--- config.mk ---
export PLATFORM = asap7
export DESIGN_NAME = click_sync_sink
export DESIGN_NICKNAME = d
export VERILOG_FILES = /design/src/rtl/click_sync_sink.sv
export SDC_FILE = /design/constraint.sdc
export NUM_CORES = 1
export LEC_CHECK = 0
export ABC_CLOCK_PERIOD_IN_PS = 260
export BUFFER_PORTS_ARGS = -buffer_cell BUFx2_ASAP7_75t_R
export CAP_MARGIN = 20
export CORE_UTILIZATION = 54
export CORNER = TC
export DETAILED_ROUTE_END_ITERATION = 16
export PLACE_DENSITY = 0.79
export SLEW_MARGIN = 25
export SYNTH_ARGS = -nofsm -noshare
export SYNTH_HDL_FRONTEND = slang
export SYNTH_SLANG_ARGS = --single-unit
--- constraint.sdc ---
# times in ps, capacitances in fF
create_clock -name clk -period 260 [get_ports clk]
set_clock_uncertainty 15 [all_clocks]
set_input_delay 52 -clock clk [delete_from_list [all_inputs] [get_ports clk]]
set_output_delay 52 -clock clk [all_outputs]
set_load 10 [all_outputs]
--- src/rtl/click_sync_sink.sv ---
// ============================================================================
// Module  : click_sync_sink
// Brief   : Two-phase click (drive/free) to synchronous valid/ready converter
//           with a drive-toggle synchronizer and a small capture FIFO.
// Revision: 1.0 - initial release
// ============================================================================
`default_nettype none

module click_sync_sink #(
    parameter int DW          = 32,
    parameter int DEPTH       = 4,
    parameter int SYNC_STAGES = 2
) (
    input  logic                     clk,
    input  logic                     rstn,
    input  logic                     i_drive,
    input  logic [DW-1:0]            i_data,
    output logic                     o_free,
    output logic                     o_valid,
    output logic [DW-1:0]            o_data,
    input  logic                     i_ready,
    output logic [$clog2(DEPTH):0]   o_count
);

    localparam int AW = $clog2(DEPTH);
    localparam int CW = AW + 1;
    localparam logic [CW-1:0] C_DEPTH = CW'(DEPTH);

    typedef enum logic [0:0] {
        ST_IDLE  = 1'b0,
        ST_STALL = 1'b1
    } state_t;

    state_t                 state_q, state_d;
    logic [SYNC_STAGES-1:0] sync_q, sync_d;
    logic                   drive_seen_q, drive_seen_d;
    logic                   free_q, free_d;
    logic [AW-1:0]          wr_ptr_q, wr_ptr_d;
    logic [AW-1:0]          rd_ptr_q, rd_ptr_d;
    logic [CW-1:0]          count_q, count_d;
    logic [DW-1:0]          mem_q [DEPTH];

    logic w_drive_sync;
    logic w_pending;
    logic w_full;
    logic w_capture;
    logic w_pop;

    assign w_drive_sync = sync_q[SYNC_STAGES-1];
    assign w_pending    = (w_drive_sync != drive_seen_q);
    // Fullness uses the pre-pop count so i_ready never reaches o_free combinationally.
    assign w_full       = (count_q == C_DEPTH);
    assign w_capture    = w_pending && !w_full;
    assign w_pop        = (count_q != '0) && i_ready;

    always_comb begin
        sync_d       = {sync_q[SYNC_STAGES-2:0], i_drive};
        drive_seen_d = drive_seen_q;
        free_d       = free_q;
        wr_ptr_d     = wr_ptr_q;
        rd_ptr_d     = rd_ptr_q;
        count_d      = count_q;
        if (w_capture) begin
            wr_ptr_d     = wr_ptr_q + AW'(1);
            drive_seen_d = w_drive_sync;
            free_d       = ~free_q;
        end
        if (w_pop) begin
            rd_ptr_d = rd_ptr_q + AW'(1);
        end
        case ({w_capture, w_pop})
            2'b10:   count_d = count_q + CW'(1);
            2'b01:   count_d = count_q - CW'(1);
            default: count_d = count_q;
        endcase
    end

    always_comb begin
        state_d = state_q;
        case (state_q)
            ST_IDLE:  if (w_pending && w_full) state_d = ST_STALL;
            ST_STALL: if (w_capture)           state_d = ST_IDLE;
            default:  state_d = ST_IDLE;
        endcase
    end

    always_ff @(posedge clk or negedge rstn) begin
        if (!rstn) begin
            state_q      <= ST_IDLE;
            sync_q       <= '0;
            drive_seen_q <= 1'b0;
            free_q       <= 1'b0;
            wr_ptr_q     <= '0;
            rd_ptr_q     <= '0;
            count_q      <= '0;
        end else begin
            state_q      <= state_d;
            sync_q       <= sync_d;
            drive_seen_q <= drive_seen_d;
            free_q       <= free_d;
            wr_ptr_q     <= wr_ptr_d;
            rd_ptr_q     <= rd_ptr_d;
            count_q      <= count_d;
        end
    end

    // Storage carries no reset; the head is only meaningful while o_valid is high.
    always_ff @(posedge clk) begin
        if (w_capture) begin
            mem_q[wr_ptr_q] <= i_data;
        end
    end

    assign o_free  = free_q;
    assign o_valid = (count_q != '0);
    assign o_data  = mem_q[rd_ptr_q];
    assign o_count = count_q;

endmodule

`default_nettype wire

# After elaboration in Yosys (flattened, before gate mapping)
# Memories as Yosys holds them, arrays and structs flattened.
# Index checks and enable logic that the tools add are counted.
[totals]
ff_bits = 11
ramBits = 128
in_bits = 36
output_inout_bits = 37
wordCells = 24
memories = 1
[memory_table]
columns = ["memory", "depth", "width", "rd", "rd_clocked_by_memory_dff", "wr", "line", "source"]
rows = [
  ["mem_q", 4, 32, 1, 0, 1, "41", "logic [DW-1:0] mem_q [DEPTH];"],
]
[op_classes]
add_sub_neg = 4
eq_ne = 4
muxes = 3
bitwise_logic = 1
n_reduce_logical = 5
[op_table]
columns = ["op", "count"]
rows = [
  ["3-bit one-hot mux with 2 select lines", 1],
  ["2-bit by 1-bit adder with 2-bit output (second input constant)", 2],
  ["3-bit by 1-bit adder with 3-bit output (second input constant)", 1],
  ["3-bit equality test (second input constant)", 1],
  ["3-bit nonzero test", 1],
  ["3-bit by 1-bit subtractor with 3-bit output (second input constant)", 1],
  ["2-bit by 1-bit equality test with 1-bit output (second input constant)", 1],
  ["2-bit equality test (second input constant)", 1],
  ["1-bit logical AND", 2],
  ["1-bit two-way mux", 2],
  ["2-bit nonzero test", 1],
  ["1-bit zero test", 1],
  ["1-bit != test", 1],
  ["1-bit inverter", 1],
]

# Longest topological paths before layout
# Gate-level depths: netlist of run 1.
[depth]
word_depth = 5
depth_mapped = 7
depth_no_buf = 4

# Worst setup path before layout of run 1
# Ideal clock, no wire load.
[synth_timing]
path_type = "reg-to-output"
startpoint = "register rd_ptr_q[0]"
endpoint = "output port o_data[15]"
t_arrival_ps = 242.1
required_time_ps = 193.0
path_slack_ps = -49.1
stages_incl_launch_ff = 6
n_path_buf = 2
cell_sequence = "DFFASRHQNx1 -> BUFx2 -> BUFx3 -> NAND2x1 -> OA211x2 -> AO21x1"
[synth_via]
elab_chain_cells = 1
[synth_lines]
columns = ["element", "line", "source"]
rows = [
  ["from (decl)", "39", "logic [AW-1:0] rd_ptr_q, rd_ptr_d;"],
  ["from (signal assigned)", "102", "rd_ptr_q <= rd_ptr_d;"],
  ["memory 4 x 32 bit", "-", ""],
  ["to (decl)", "20", "output logic [DW-1:0] o_data,"],
]
# Every way passes these cells.

# Worst setup path after layout of run 1
[layout_timing]
startpoint = "register rd_ptr_q[0]"
endpoint = "output port o_data[2]"
# The elaborated chain is that of the path after synthesis.

==> results by group, run 1 <==
Worst setup path
  – Worst path bufs/invs: 3
  – Critical path peak fanout: 13
  – Critical Path RT: a little under 200 ps
  – Worst Path Arrival: 306 ps
  – Crit-path cells: BUFx6f, BUFx4f, OA211x2, AO21x2, BUFx6f
  – Critical Path Source Type: flip-flop
  – CP max stage cell: DFFASRHQNx1
  – CP most frequent cell: BUFx6f
  – Max incr delay on CP: between 60 and 70 ps
  – Crit path capture type: output port
  – CP top delay family: buffers and inverters
  – WS Path Type: reg -> out

Route
  – Drt pass-1 iters: 4
  – DR vias: roughly 7,500
  – Routed Antenna Nets: 0
  – M2 Routed Length: about 770 µm
  – WL/cell: between 2 and 2.5 µm
  – M4 WL: between 300 and 400 µm
  – 1st-iter DRT viols: around 140
  – WL M3: about 1200 µm
  – DRT Wirelength: 2350 µm
  – Number of remaining DRC errors: 0
  – Via/cell ratio: 7.21

Power and ir drop
  – Seq pwr share: 0.267
  – Leakage: roughly 120 nW
  – Pwr Total: around 5.2 mW
  – Power Density: slightly above 40,000 nW/µm²
  – Switching fraction of total power: 0.395
  – Peak supply drop: ~10,000 µV
  – Switch Pwr: approximately 2.1 mW
  – Clk pwr share: 0.131
  – Combinational share of power: 0.603
  – Internal Power: roughly 3.2 mW

Floorplan
  – IO Pins: between 70 and 80
  – Die area: ~230 µm²
  – Number of cell rows: 48
  – Core Box Area: about 170 µm²
  – Die width: 15.1 µm
  – Die height: 15.1 µm
  – Initial Utilization: 0.550

Synthesis
  – Post-synth ARST share: 0.0791
  – Top FF cell, synth: DFFHQNx1
  – Synth top area share: 0.401
  – Cell taking the most area after synthesis: DFFHQNx1
  – Netlist cell types: 23
  – Synth top area cells: DFFHQNx1 40%, AO21x1 12%, NAND2x1 6.4%
  – Synth warn: 1
  – Post-Syn Instances: ~720
  – Top post-synthesis cells by count: 128 x AO21x1, 128 x DFFHQNx1, 73 x INVx1, 68 x NAND2x1, 67 x NOR2x1
  – Flops & latches, synth: approximately 140
  – Post-synthesis sequential area ratio: 0.445
  – Cell Area, Synth: 93.2 µm²
  – Synth Area per Inst: about 0.13 µm²

Clock network
  – Worst-case clock buffer depth: 2
  – CTS Buf Count: 17
  – CTS tree: built
  – Worst skew pair latency: about 84 ps
  – CTS root buf: BUFx4
  – Clk sinks: roughly 140
  – Reg clk slew, reported paths: 14 ps
  – H-tree depth: 4

Layout
  – Multi-input gate area: approximately 45 µm²
  – Proportion of layout cells with a drive suffix above 1: 0.485
  – Fin area: around 130 µm²
  – Antenna cells: 0
  – FF/Latch Area: just over 40 µm²
  – Fillers: around 670
  – Total Nets Final: between 900 and 1,000
  – Area grow syn2layout: 35.9%

Place
  – GP Congestion: around 0.54
  – DP Worst Slack: -41.5 ps
  – Dpl hpwl: between 1000 and 1500 µm
  – Area of placed instances: slightly above 100 µm²
  – Port bufs: 72

STA
  – Final Slew Violations: 0
  – Final setup vio count: ~170
  – RSZ-0062 raised after global routing: true
  – Worst Tran Pin Value: ~68 ps
  – Worst setup margin: -113 ps
  – Final period utilization: 1.44
  – Hold Violations, Final: 0
  – Min Tclk post-route: between 300 and 400 ps
  – Max transition margin: 0.789
  – F_max: ~2700 MHz

Global routing
  – First-pass GRT wire length: 3240 µm
  – Largest net degree at the start of global routing: 35
  – All-Layer GR Usage: 0.111
  – Vias in the first global route: approximately 6,700
  – Grt total ovfl: 0

Worst hold path
  – HP Class: in -> reg

Outcome
  – Run status: finished, violations left
  – Failing checks: setup timing

Flow run
  – Max-cap violations: 0
## cell type report
cell class              instances  share of cell area
multi-input cells             454               0.357
inverters                      74              0.0272
clock buffers                  26              0.0413
repair buffers                240               0.216
flip-flops and latches        139               0.328
repair inverters                1            0.000691
well taps                      96              0.0221
tie cells                      11             0.00380
clock inverters                 6             0.00392
## cells in the final DEF (no fill, tap or decap), drive strengths merged
cell       synthesis  layout
BUF               55     266
AO21             160     160
DFFHQN           128     128
INV               74      81
NAND2             70      70
NOR2              67      67
AND3              66      66
OA211             38      39
OA21              35      35
DFFASRHQN         11      11
TIEHI              1      11
XNOR2              6       6
AOI21              4       4
OR3                3       3
AND2               2       2
XOR2               1       1
OAI21              1       1
## layer usage
layer | vias up | GRT usage
M7 | - | 0
M6 | 0 | 0
M5 | 2 | 0.0272
M4 | 69 | 0.0317
M3 | 620 | 0.236
M2 | 4041 | 0.243
M1 | 2815 | -
## power by group through the flow
| stage | clock [mW] | combinational (mW) | sequential (mW) |
|---|---|---|---|
| finish | 0.683 | 3.15 | 1.39 |
| global route | 0.704 | 3.24 | 1.40 |
| CTS | 0.681 | 2.78 | 1.36 |
| detailed placement | 0 | 2.42 | 1.39 |
| global placement | 0 | 2.39 | 1.38 |
| floorplan | 0 | 2.12 | 1.37 |
## tightest hold or removal path, stage by stage
cell,delay [ps]
BUFx2,15
BUFx2,25
AOI21x1,14
NOR2x1,10
## worst paths after layout
kind | startpoint | to | cells after the start | slack (ps)
max | rd_ptr_q[0] | o_data[2] | 5 | -113
min | i_ready | rd_ptr_q[0] | 4 | 6
max reg2reg | drive_seen_q | mem_q[0][8] | 7 | -27
min reg2reg | sync_q[0] | sync_q[1] | 1 | 32
max in group asynchronous | rstn | rd_ptr_q[0] | 5 | 190
min in group asynchronous | rstn | o_count[1] | 5 | 16
## registers in the layout, summed over array words and instances, names as in the netlist
name          flops
drive_seen_q      1
mem_q           128
o_count           3
o_free            1
rd_ptr_q          2
sync_q            2
wr_ptr_q          2
## what timing repair did
action	CTS	global route
gates resized for setup	128	130
pin swaps	36	15
endpoints found under the setup margin	65	165
endpoints found under the hold margin	139	1
setup buffers	17	17
gates cloned	8	21
hold buffers	72	1
## kinds of logic after synthesis
family | count (synthesis) | share of synthesized area
other cells | 1 | 0.000469
xor+xnor | 7 | 0.0122
simple gates | 208 | 0.197
buf+inv | 129 | 0.0981
flops | 139 | 0.445
compound gates | 238 | 0.247
## per-stage QoR
stage,TNS [ps],hold slack [ps],instances,util
6_report,-5641,6.02,1047,0.748
3_5_place_dp,-1277,32.5,884,0.596
2_1_floorplan,-501,15.8,732,-
5_1_grt,-6902,3.90,1047,0.748
3_3_place_gp,-1135,31.9,884,0.596
4_1_cts,-4517,1.50,1013,0.696
No activity file was read; power rests on OpenSTA's default activity.
==> run 2, diff against run 1 <==
--- a/config.mk
+++ b/config.mk
@@ -10,8 +10,9 @@
 export CAP_MARGIN = 20
 export CORE_UTILIZATION = 54
 export CORNER = TC
+export CTS_CLUSTER_DIAMETER = 10
 export DETAILED_ROUTE_END_ITERATION = 16
-export PLACE_DENSITY = 0.79
+export PLACE_DENSITY = 0.88
 export SLEW_MARGIN = 25
 export SYNTH_ARGS = -nofsm -noshare
 export SYNTH_HDL_FRONTEND = slang
==> run 2 against run 1 <==
The flow still finishes with violations (setup timing). Clock power rose by 3.4%. Critical path depth rose by 2. Sequential power barely moved. Setup slack got worse by 3.0 ps. Die area did not move. Wire length fell by 3.4%. Register-to-register slack improved by 6 ps. Combinational power fell by 3%. Flip-flop and latch count did not move. Largest power group unchanged.
==> results by group, run 2 (synthesis results as in run 1) <==
Flow run
  – Max-cap violations: 0 (unchanged)

STA
  – Max transition margin: 0.808 (+0.0194)
  – Setup TNS Final: -4357 ps (+1283 ps)
  – WHS: 4.50 ps (-1.53 ps)
  – Final setup vio count: 138 (-17%)
  – Worst Tran Pin Value: 61.4 ps (-6.22 ps)
  – Final period utilization: 1.45 (+0.0115)
  – F_max: 2660 MHz (-0.79%)
  – Final Slew Violations: 0 (unchanged)
  – Hold Violations, Final: 0 (unchanged)
  – Min Tclk post-route: 376 ps (+2.99 ps)
  – RSZ-0062 raised after global routing: true
  – Worst setup margin: -116 ps (-2.99 ps)

Worst hold path
  – HP Class: in -> reg
  – Worst hold stages: 4 (unchanged)
  – Hold_sp: i_drive
  – Hold path endpoint: sync_q[0]

Worst setup path
  – Critical path peak fanout: 16 (+3)
  – Critical Path RT: 193 ps (about the same)
  – Critical Path Source Type: flip-flop
  – R2R cell count: 6 (-1)
  – CP max stage cell: DFFASRHQNx1
  – Crit path capture type: output port
  – Worst R2R Start: sync_q[1]
  – Max incr delay on CP: 64 ps (-6 ps)
  – R2r setup slk: -21 ps (+6 ps)
  – Worst Path Arrival: 309 ps (+3 ps)
  – WS Path Type: reg -> out
  – CP most frequent cell: BUFx6f
  – Reg2reg end: mem_q[2][23]
  – Crit-path cells: BUFx6f, INVx8, BUFx12f, NAND2x1, OA21x2, AO21x2, BUFx6f

Route
  – Routed Antenna Nets: 0 (unchanged)
  – Drt pass-1 iters: 4 (unchanged)
  – DR vias: 7,379 (-2.2%)
  – WL M3: 1150 µm (-5.3%)
  – DRT Wirelength: 2270 µm (-3.4%)
  – M2 Routed Length: 760 µm (-1.0%)
  – Number of remaining DRC errors: 0 (unchanged)
  – WL/cell: 2.21 µm (-1.6%)
  – Via/cell ratio: 7.19 (-0.32%)
  – 1st-iter DRT viols: 153 (+7.7%)
  – M4 WL: 314 µm (+4.3%)
  – Top sig layer: M5

Power and ir drop
  – Peak supply drop: 11,300 µV (+7.8%)
  – Power Density: 41,600 nW/µm² (+0.80%)
  – Pwr Total: 5.12 mW (-2.0%)
  – Leakage: 117 nW (-3.9%)

Outcome
  – Run status: finished, violations left
  – Failing checks: setup timing

Layout
  – Fin area: 123 µm² (-2.8%)
  – Commonest non-fill, non-tap cell in the layout: DFFHQNx1
  – Antenna cells: 0 (unchanged)
  – Area grow syn2layout: 32.1%
  – Largest Register: mem_q
  – Fillers: 672 (+0.75%)
  – Non-filler cells, final: 1,027 (-1.9%)
  – Max reg flops: 128 (unchanged)
  – Commonest non-fill, non-tap cells in the layout: 128 x DFFHQNx1, 110 x BUFx2, 96 x AO21x1
  – Proportion of layout cells with a drive suffix above 1: 0.448 (-0.0368)
  – Total Nets Final: 954 (-2.1%)

Clock network
  – Worst-case clock buffer depth: 2 (unchanged)
  – Reg clk slew, reported paths: 16 ps (about the same)
  – H-tree depth: 4 (unchanged)
  – Worst skew pair latency: 84 ps (about the same)
  – CTS tree: built
  – Clk sinks: 139 (unchanged)
  – CTS root buf: BUFx4
  – CTS Buf Count: 17 (unchanged)

Global routing
  – Largest net degree at the start of global routing: 33 (-5.7%)
  – First-pass GRT wire length: 3230 µm (-0.31%)
  – Vias in the first global route: 6,469 (-2.8%)
  – Grt total ovfl: 0 (unchanged)
  – All-Layer GR Usage: 0.111 (+0.000133)

Place
  – Area of placed instances: 101 µm² (-0.20%)
  – Dpl hpwl: 1210 µm (-1.5%)
  – GP Congestion: 0.549 (+1.2%)
  – Port bufs: 72 (unchanged)
  – Placed cell count: 883 (-0.11%)

Floorplan
  – Number of cell rows: 48 (unchanged)
  – Die height: 15.1 µm (unchanged)
  – IO Pins: 73 (unchanged)
  – Die width: 15.1 µm (unchanged)
  – Initial Utilization: 0.550 (unchanged)
  – Die area: 229 µm² (unchanged)
  – Core Box Area: 169 µm² (unchanged)
run 2: area by class of cell:
| cell class | count | area (µm²) | area share |
|---|---|---|---|
| multi-input combinational | 453 | 43.7 | 0.355 |
| sequential | 139 | 41.5 | 0.337 |
| timing repair buffer | 222 | 25.2 | 0.205 |
| clock buffer | 27 | 5.53 | 0.0449 |
| inverter | 74 | 3.46 | 0.0281 |
| tap | 96 | 2.80 | 0.0227 |
| tie | 11 | 0.481 | 0.00391 |
| clock inverter | 5 | 0.408 | 0.00332 |
run 2: routing by layer:
metal  GRT usage  up-vias
M7             0        -
M2         0.254     3943
M5        0.0224        0
M3         0.227      611
M1             -     2771
M6             0        0
M4        0.0364       54
run 2: worst max path at each step:
stage                startpoint         end  depth (start not counted)
floorplan           rd_ptr_q[0]  o_data[15]                          5
global placement    rd_ptr_q[0]  o_data[23]                          5
detailed placement  rd_ptr_q[0]  o_data[26]                          5
CTS                 rd_ptr_q[0]   o_data[4]                          6
global route        rd_ptr_q[0]  o_data[11]                          7
finish              rd_ptr_q[0]  o_data[27]                          7
run 2: what timing repair did:
action / in CTS / in global routing
resized for setup: 151 / 64
hold endpoints to repair: 139 / 2
cloned: 4 / 9
endpoints found under the setup margin: 41 / 118
setup buffers: 13 / 13
pin swaps: 2 / 32
hold buffers: 72 / 2
run 2: per-stage QoR:
step,utilization,setup slack [ps]
2_1_floorplan,-,-15.6
3_3_place_gp,0.595,-37.0
3_5_place_dp,0.595,-41.7
4_1_cts,0.696,-107
5_1_grt,0.727,-124
6_report,0.727,-116
run 2: power by group:
part | internal (mW) | switching, mW
Combinational | 1.48 | 1.56
Sequential | 1.19 | 0.187
Clock | 0.445 | 0.261
run 2: critical path: cells and delay by family (launching register included):
kind                   cells  cell delay [ps]
buffers and inverters      4               89
DFF                        1               64
AOI/OAI and AO/OA          2               44
and+or+nand+nor            1               17
==> run 3, diff against run 2 <==
--- a/config.mk
+++ b/config.mk
@@ -5,14 +5,14 @@
 export SDC_FILE = /design/constraint.sdc
 export NUM_CORES = 1
 export LEC_CHECK = 0
-export ABC_CLOCK_PERIOD_IN_PS = 260
+export ABC_CLOCK_PERIOD_IN_PS = 460
 export BUFFER_PORTS_ARGS = -buffer_cell BUFx2_ASAP7_75t_R
 export CAP_MARGIN = 20
-export CORE_UTILIZATION = 54
+export CORE_UTILIZATION = 60
 export CORNER = TC
 export CTS_CLUSTER_DIAMETER = 10
 export DETAILED_ROUTE_END_ITERATION = 16
-export PLACE_DENSITY = 0.88
+export PLACE_DENSITY = 0.91
 export SLEW_MARGIN = 25
 export SYNTH_ARGS = -nofsm -noshare
 export SYNTH_HDL_FRONTEND = slang
==> constraint.sdc (replaced) <==
# times in ps, capacitances in fF
create_clock -name clk -period 460 [get_ports clk]
set_clock_uncertainty 15 [all_clocks]
set_input_delay 92 -clock clk [delete_from_list [all_inputs] [get_ports clk]]
set_output_delay 92 -clock clk [all_outputs]
set_load 10 [all_outputs]
==> run 3 against run 2 <==
The flow now finishes without violations. Highest routed layer unchanged. Setup slack gained 130 ps. Non-clock buffer count decreased by 135. Clock-buffer cell count is the same. Critical endpoint is now o_data[23].
==> results by group, run 3 (synthesis results as in run 1) <==
Worst setup path
  – Worst Path Arrival: 337 ps (+27 ps)
  – CP max stage cell: DFFASRHQNx1
  – Critical Path RT: 353 ps (+160 ps)
  – Critical path peak fanout: 66 (+50)
  – Reg2reg end: mem_q[3][6]
  – Crit path capture type: output port
  – Setup crit end: o_data[23]
  – R2R cell count: 6 (unchanged)
  – WS Path Type: reg -> out
  – Max incr delay on CP: 66 ps (+2 ps)
  – R2r setup slk: 113 ps (+133 ps)
  – Crit-path cells: BUFx6f, NAND2x1, OA211x2, AO21x1, BUFx2
  – Critical Path Source Type: flip-flop
  – Setup crit start: rd_ptr_q[0]
  – Worst R2R Start: wr_ptr_q[1]

Clock network
  – Worst skew pair latency: 84 ps (about the same)
  – CTS root buf: BUFx4
  – CTS tree: built
  – # hold bufs at CTS: 2 (-97%)
  – Clk sinks: 139 (unchanged)
  – H-tree depth: 4 (unchanged)
  – Worst-case clock buffer depth: 2 (unchanged)
  – CTS Buf Count: 17 (unchanged)
  – Reg clk slew, reported paths: 15 ps (about the same)
  – Postcts setup bufs: 0 (-13)
  – # resized after CTS: 0 (-100%)

Layout
  – Proportion of layout cells with a drive suffix above 1: 0.294 (-0.154)
  – Largest Register: mem_q
  – Finished Core Util: 0.677 (-0.0501)
  – Antenna cells: 0 (unchanged)
  – Multi-input gate area: 42.5 µm² (-2.8%)
  – FF/Latch Area: 41.5 µm² (unchanged)
  – Fillers: 743 (+11%)
  – Total Nets Final: 819 (-14%)
  – Commonest non-fill, non-tap cells in the layout: 128 x AO21x1, 128 x DFFHQNx1, 76 x BUFx2
  – Area grow syn2layout: 9.59%
  – Max reg flops: 128 (unchanged)

Global routing
  – Vias in the first global route: 6,024 (-6.9%)
  – All-Layer GR Usage: 0.101 (-0.0103)
  – Largest net degree at the start of global routing: 67 (+100%)
  – Grt total ovfl: 0 (unchanged)
  – First-pass GRT wire length: 2760 µm (-15%)

STA
  – F_max: approximately 2300 MHz
  – Min Tclk post-route: about 440 ps
  – Hold Violations, Final: 0 (unchanged)
  – Max transition margin: 0.534 (-0.274)
  – Worst Tran Pin Value: 149 ps (+87.5 ps)
  – Setup TNS Final: 0 ps (+4357 ps)
  – Final setup vio count: 0 (-100%)
  – Final period utilization: 0.965
  – RSZ-0062 raised after global routing: false
  – Final Slew Violations: 0 (unchanged)
  – Worst setup margin: 16.3 ps (+133 ps)

Route
  – Number of remaining DRC errors: 0 (unchanged)
  – WL/cell: 1.92 µm (-13%)
  – DR vias: 6,414 (-13%)
  – Top sig layer: M5
  – 1st-iter DRT viols: 197 (+29%)
  – M4 WL: 214 µm (-32%)
  – Routed Antenna Nets: 0 (unchanged)
  – Via/cell ratio: 7.25 (+0.87%)
  – Drt pass-1 iters: 4 (unchanged)
  – M2 Routed Length: 608 µm (-20%)
  – WL M3: 821 µm (-29%)
  – DRT Wirelength: 1700 µm (-25%)

Floorplan
  – Initial Utilization: 0.617 (+0.0673)
  – Die height: 14.5 µm (-4.5%)
  – IO Pins: 73 (unchanged)
  – Die width: 14.5 µm (-4.5%)
  – Core Box Area: 151 µm² (-11%)
  – Die area: 209 µm² (-8.7%)
  – Number of cell rows: 45 (-6.3%)

Outcome
  – Run status: finished, final reports clean

Place
  – Dpl hpwl: 1110 µm (-8.6%)
  – GP Congestion: 0.540 (-1.6%)
  – Port bufs: 72 (unchanged)
  – DP Worst Slack: 112 ps (+153 ps)

Flow run
  – Max-cap violations: 0 (unchanged)

Worst hold path
  – HP Class: in -> async
[run 3: layout make-up]
class | count | area share
tie cells | 11 | 0.00471
inverters | 74 | 0.0318
clock inverters | 4 | 0.00286
flip-flops and latches | 139 | 0.406
well taps | 90 | 0.0257
repair buffers | 87 | 0.0662
multi-input cells | 453 | 0.416
clock buffers | 27 | 0.0461
[run 3: worst max-delay path, delay by kind of cell, from the launching register on]
kind	cells	cell delay, ps
flip-flops	1	66
AO/OA/AOI/OAI	2	63
buffers and inverters	2	88
AND/OR/NAND/NOR	1	16
[run 3: stage by stage]
| step | instances | cell area [µm²] | hold slack (ps) |
|---|---|---|---|
| 2_1_floorplan | 732 | 93.6 | 31.6 |
| 3_3_place_gp | 852 | 97.0 | 33.0 |
| 3_5_place_dp | 852 | 97.0 | 33.1 |
| 4_1_cts | 885 | 102 | 7.81 |
| 5_1_grt | 885 | 102 | 5.59 |
| 6_report | 885 | 102 | 8.89 |
[run 3: worst min path at each step]
stage	cells after the start	start	end	slack, ps
2_1_floorplan	1	sync_q[0]	sync_q[1]	32
3_3_place_gp	1	sync_q[0]	sync_q[1]	33
3_5_place_dp	1	sync_q[0]	sync_q[1]	33
4_1_cts	2	rstn	o_count[1]	8
5_1_grt	2	rstn	o_count[1]	6
6_report	2	rstn	sync_q[0]	9
[run 3: metal layers]
metal | up-vias | track usage
M1 | 2500 | -
M2 | 3419 | 0.227
M3 | 434 | 0.199
M4 | 61 | 0.0324
M5 | 0 | 0.0338
M6 | 0 | 0
M7 | - | 0
Power of run 3 is not shown: default switching activity piles up to over one toggle a cycle in this logic, so the estimate is an artifact.
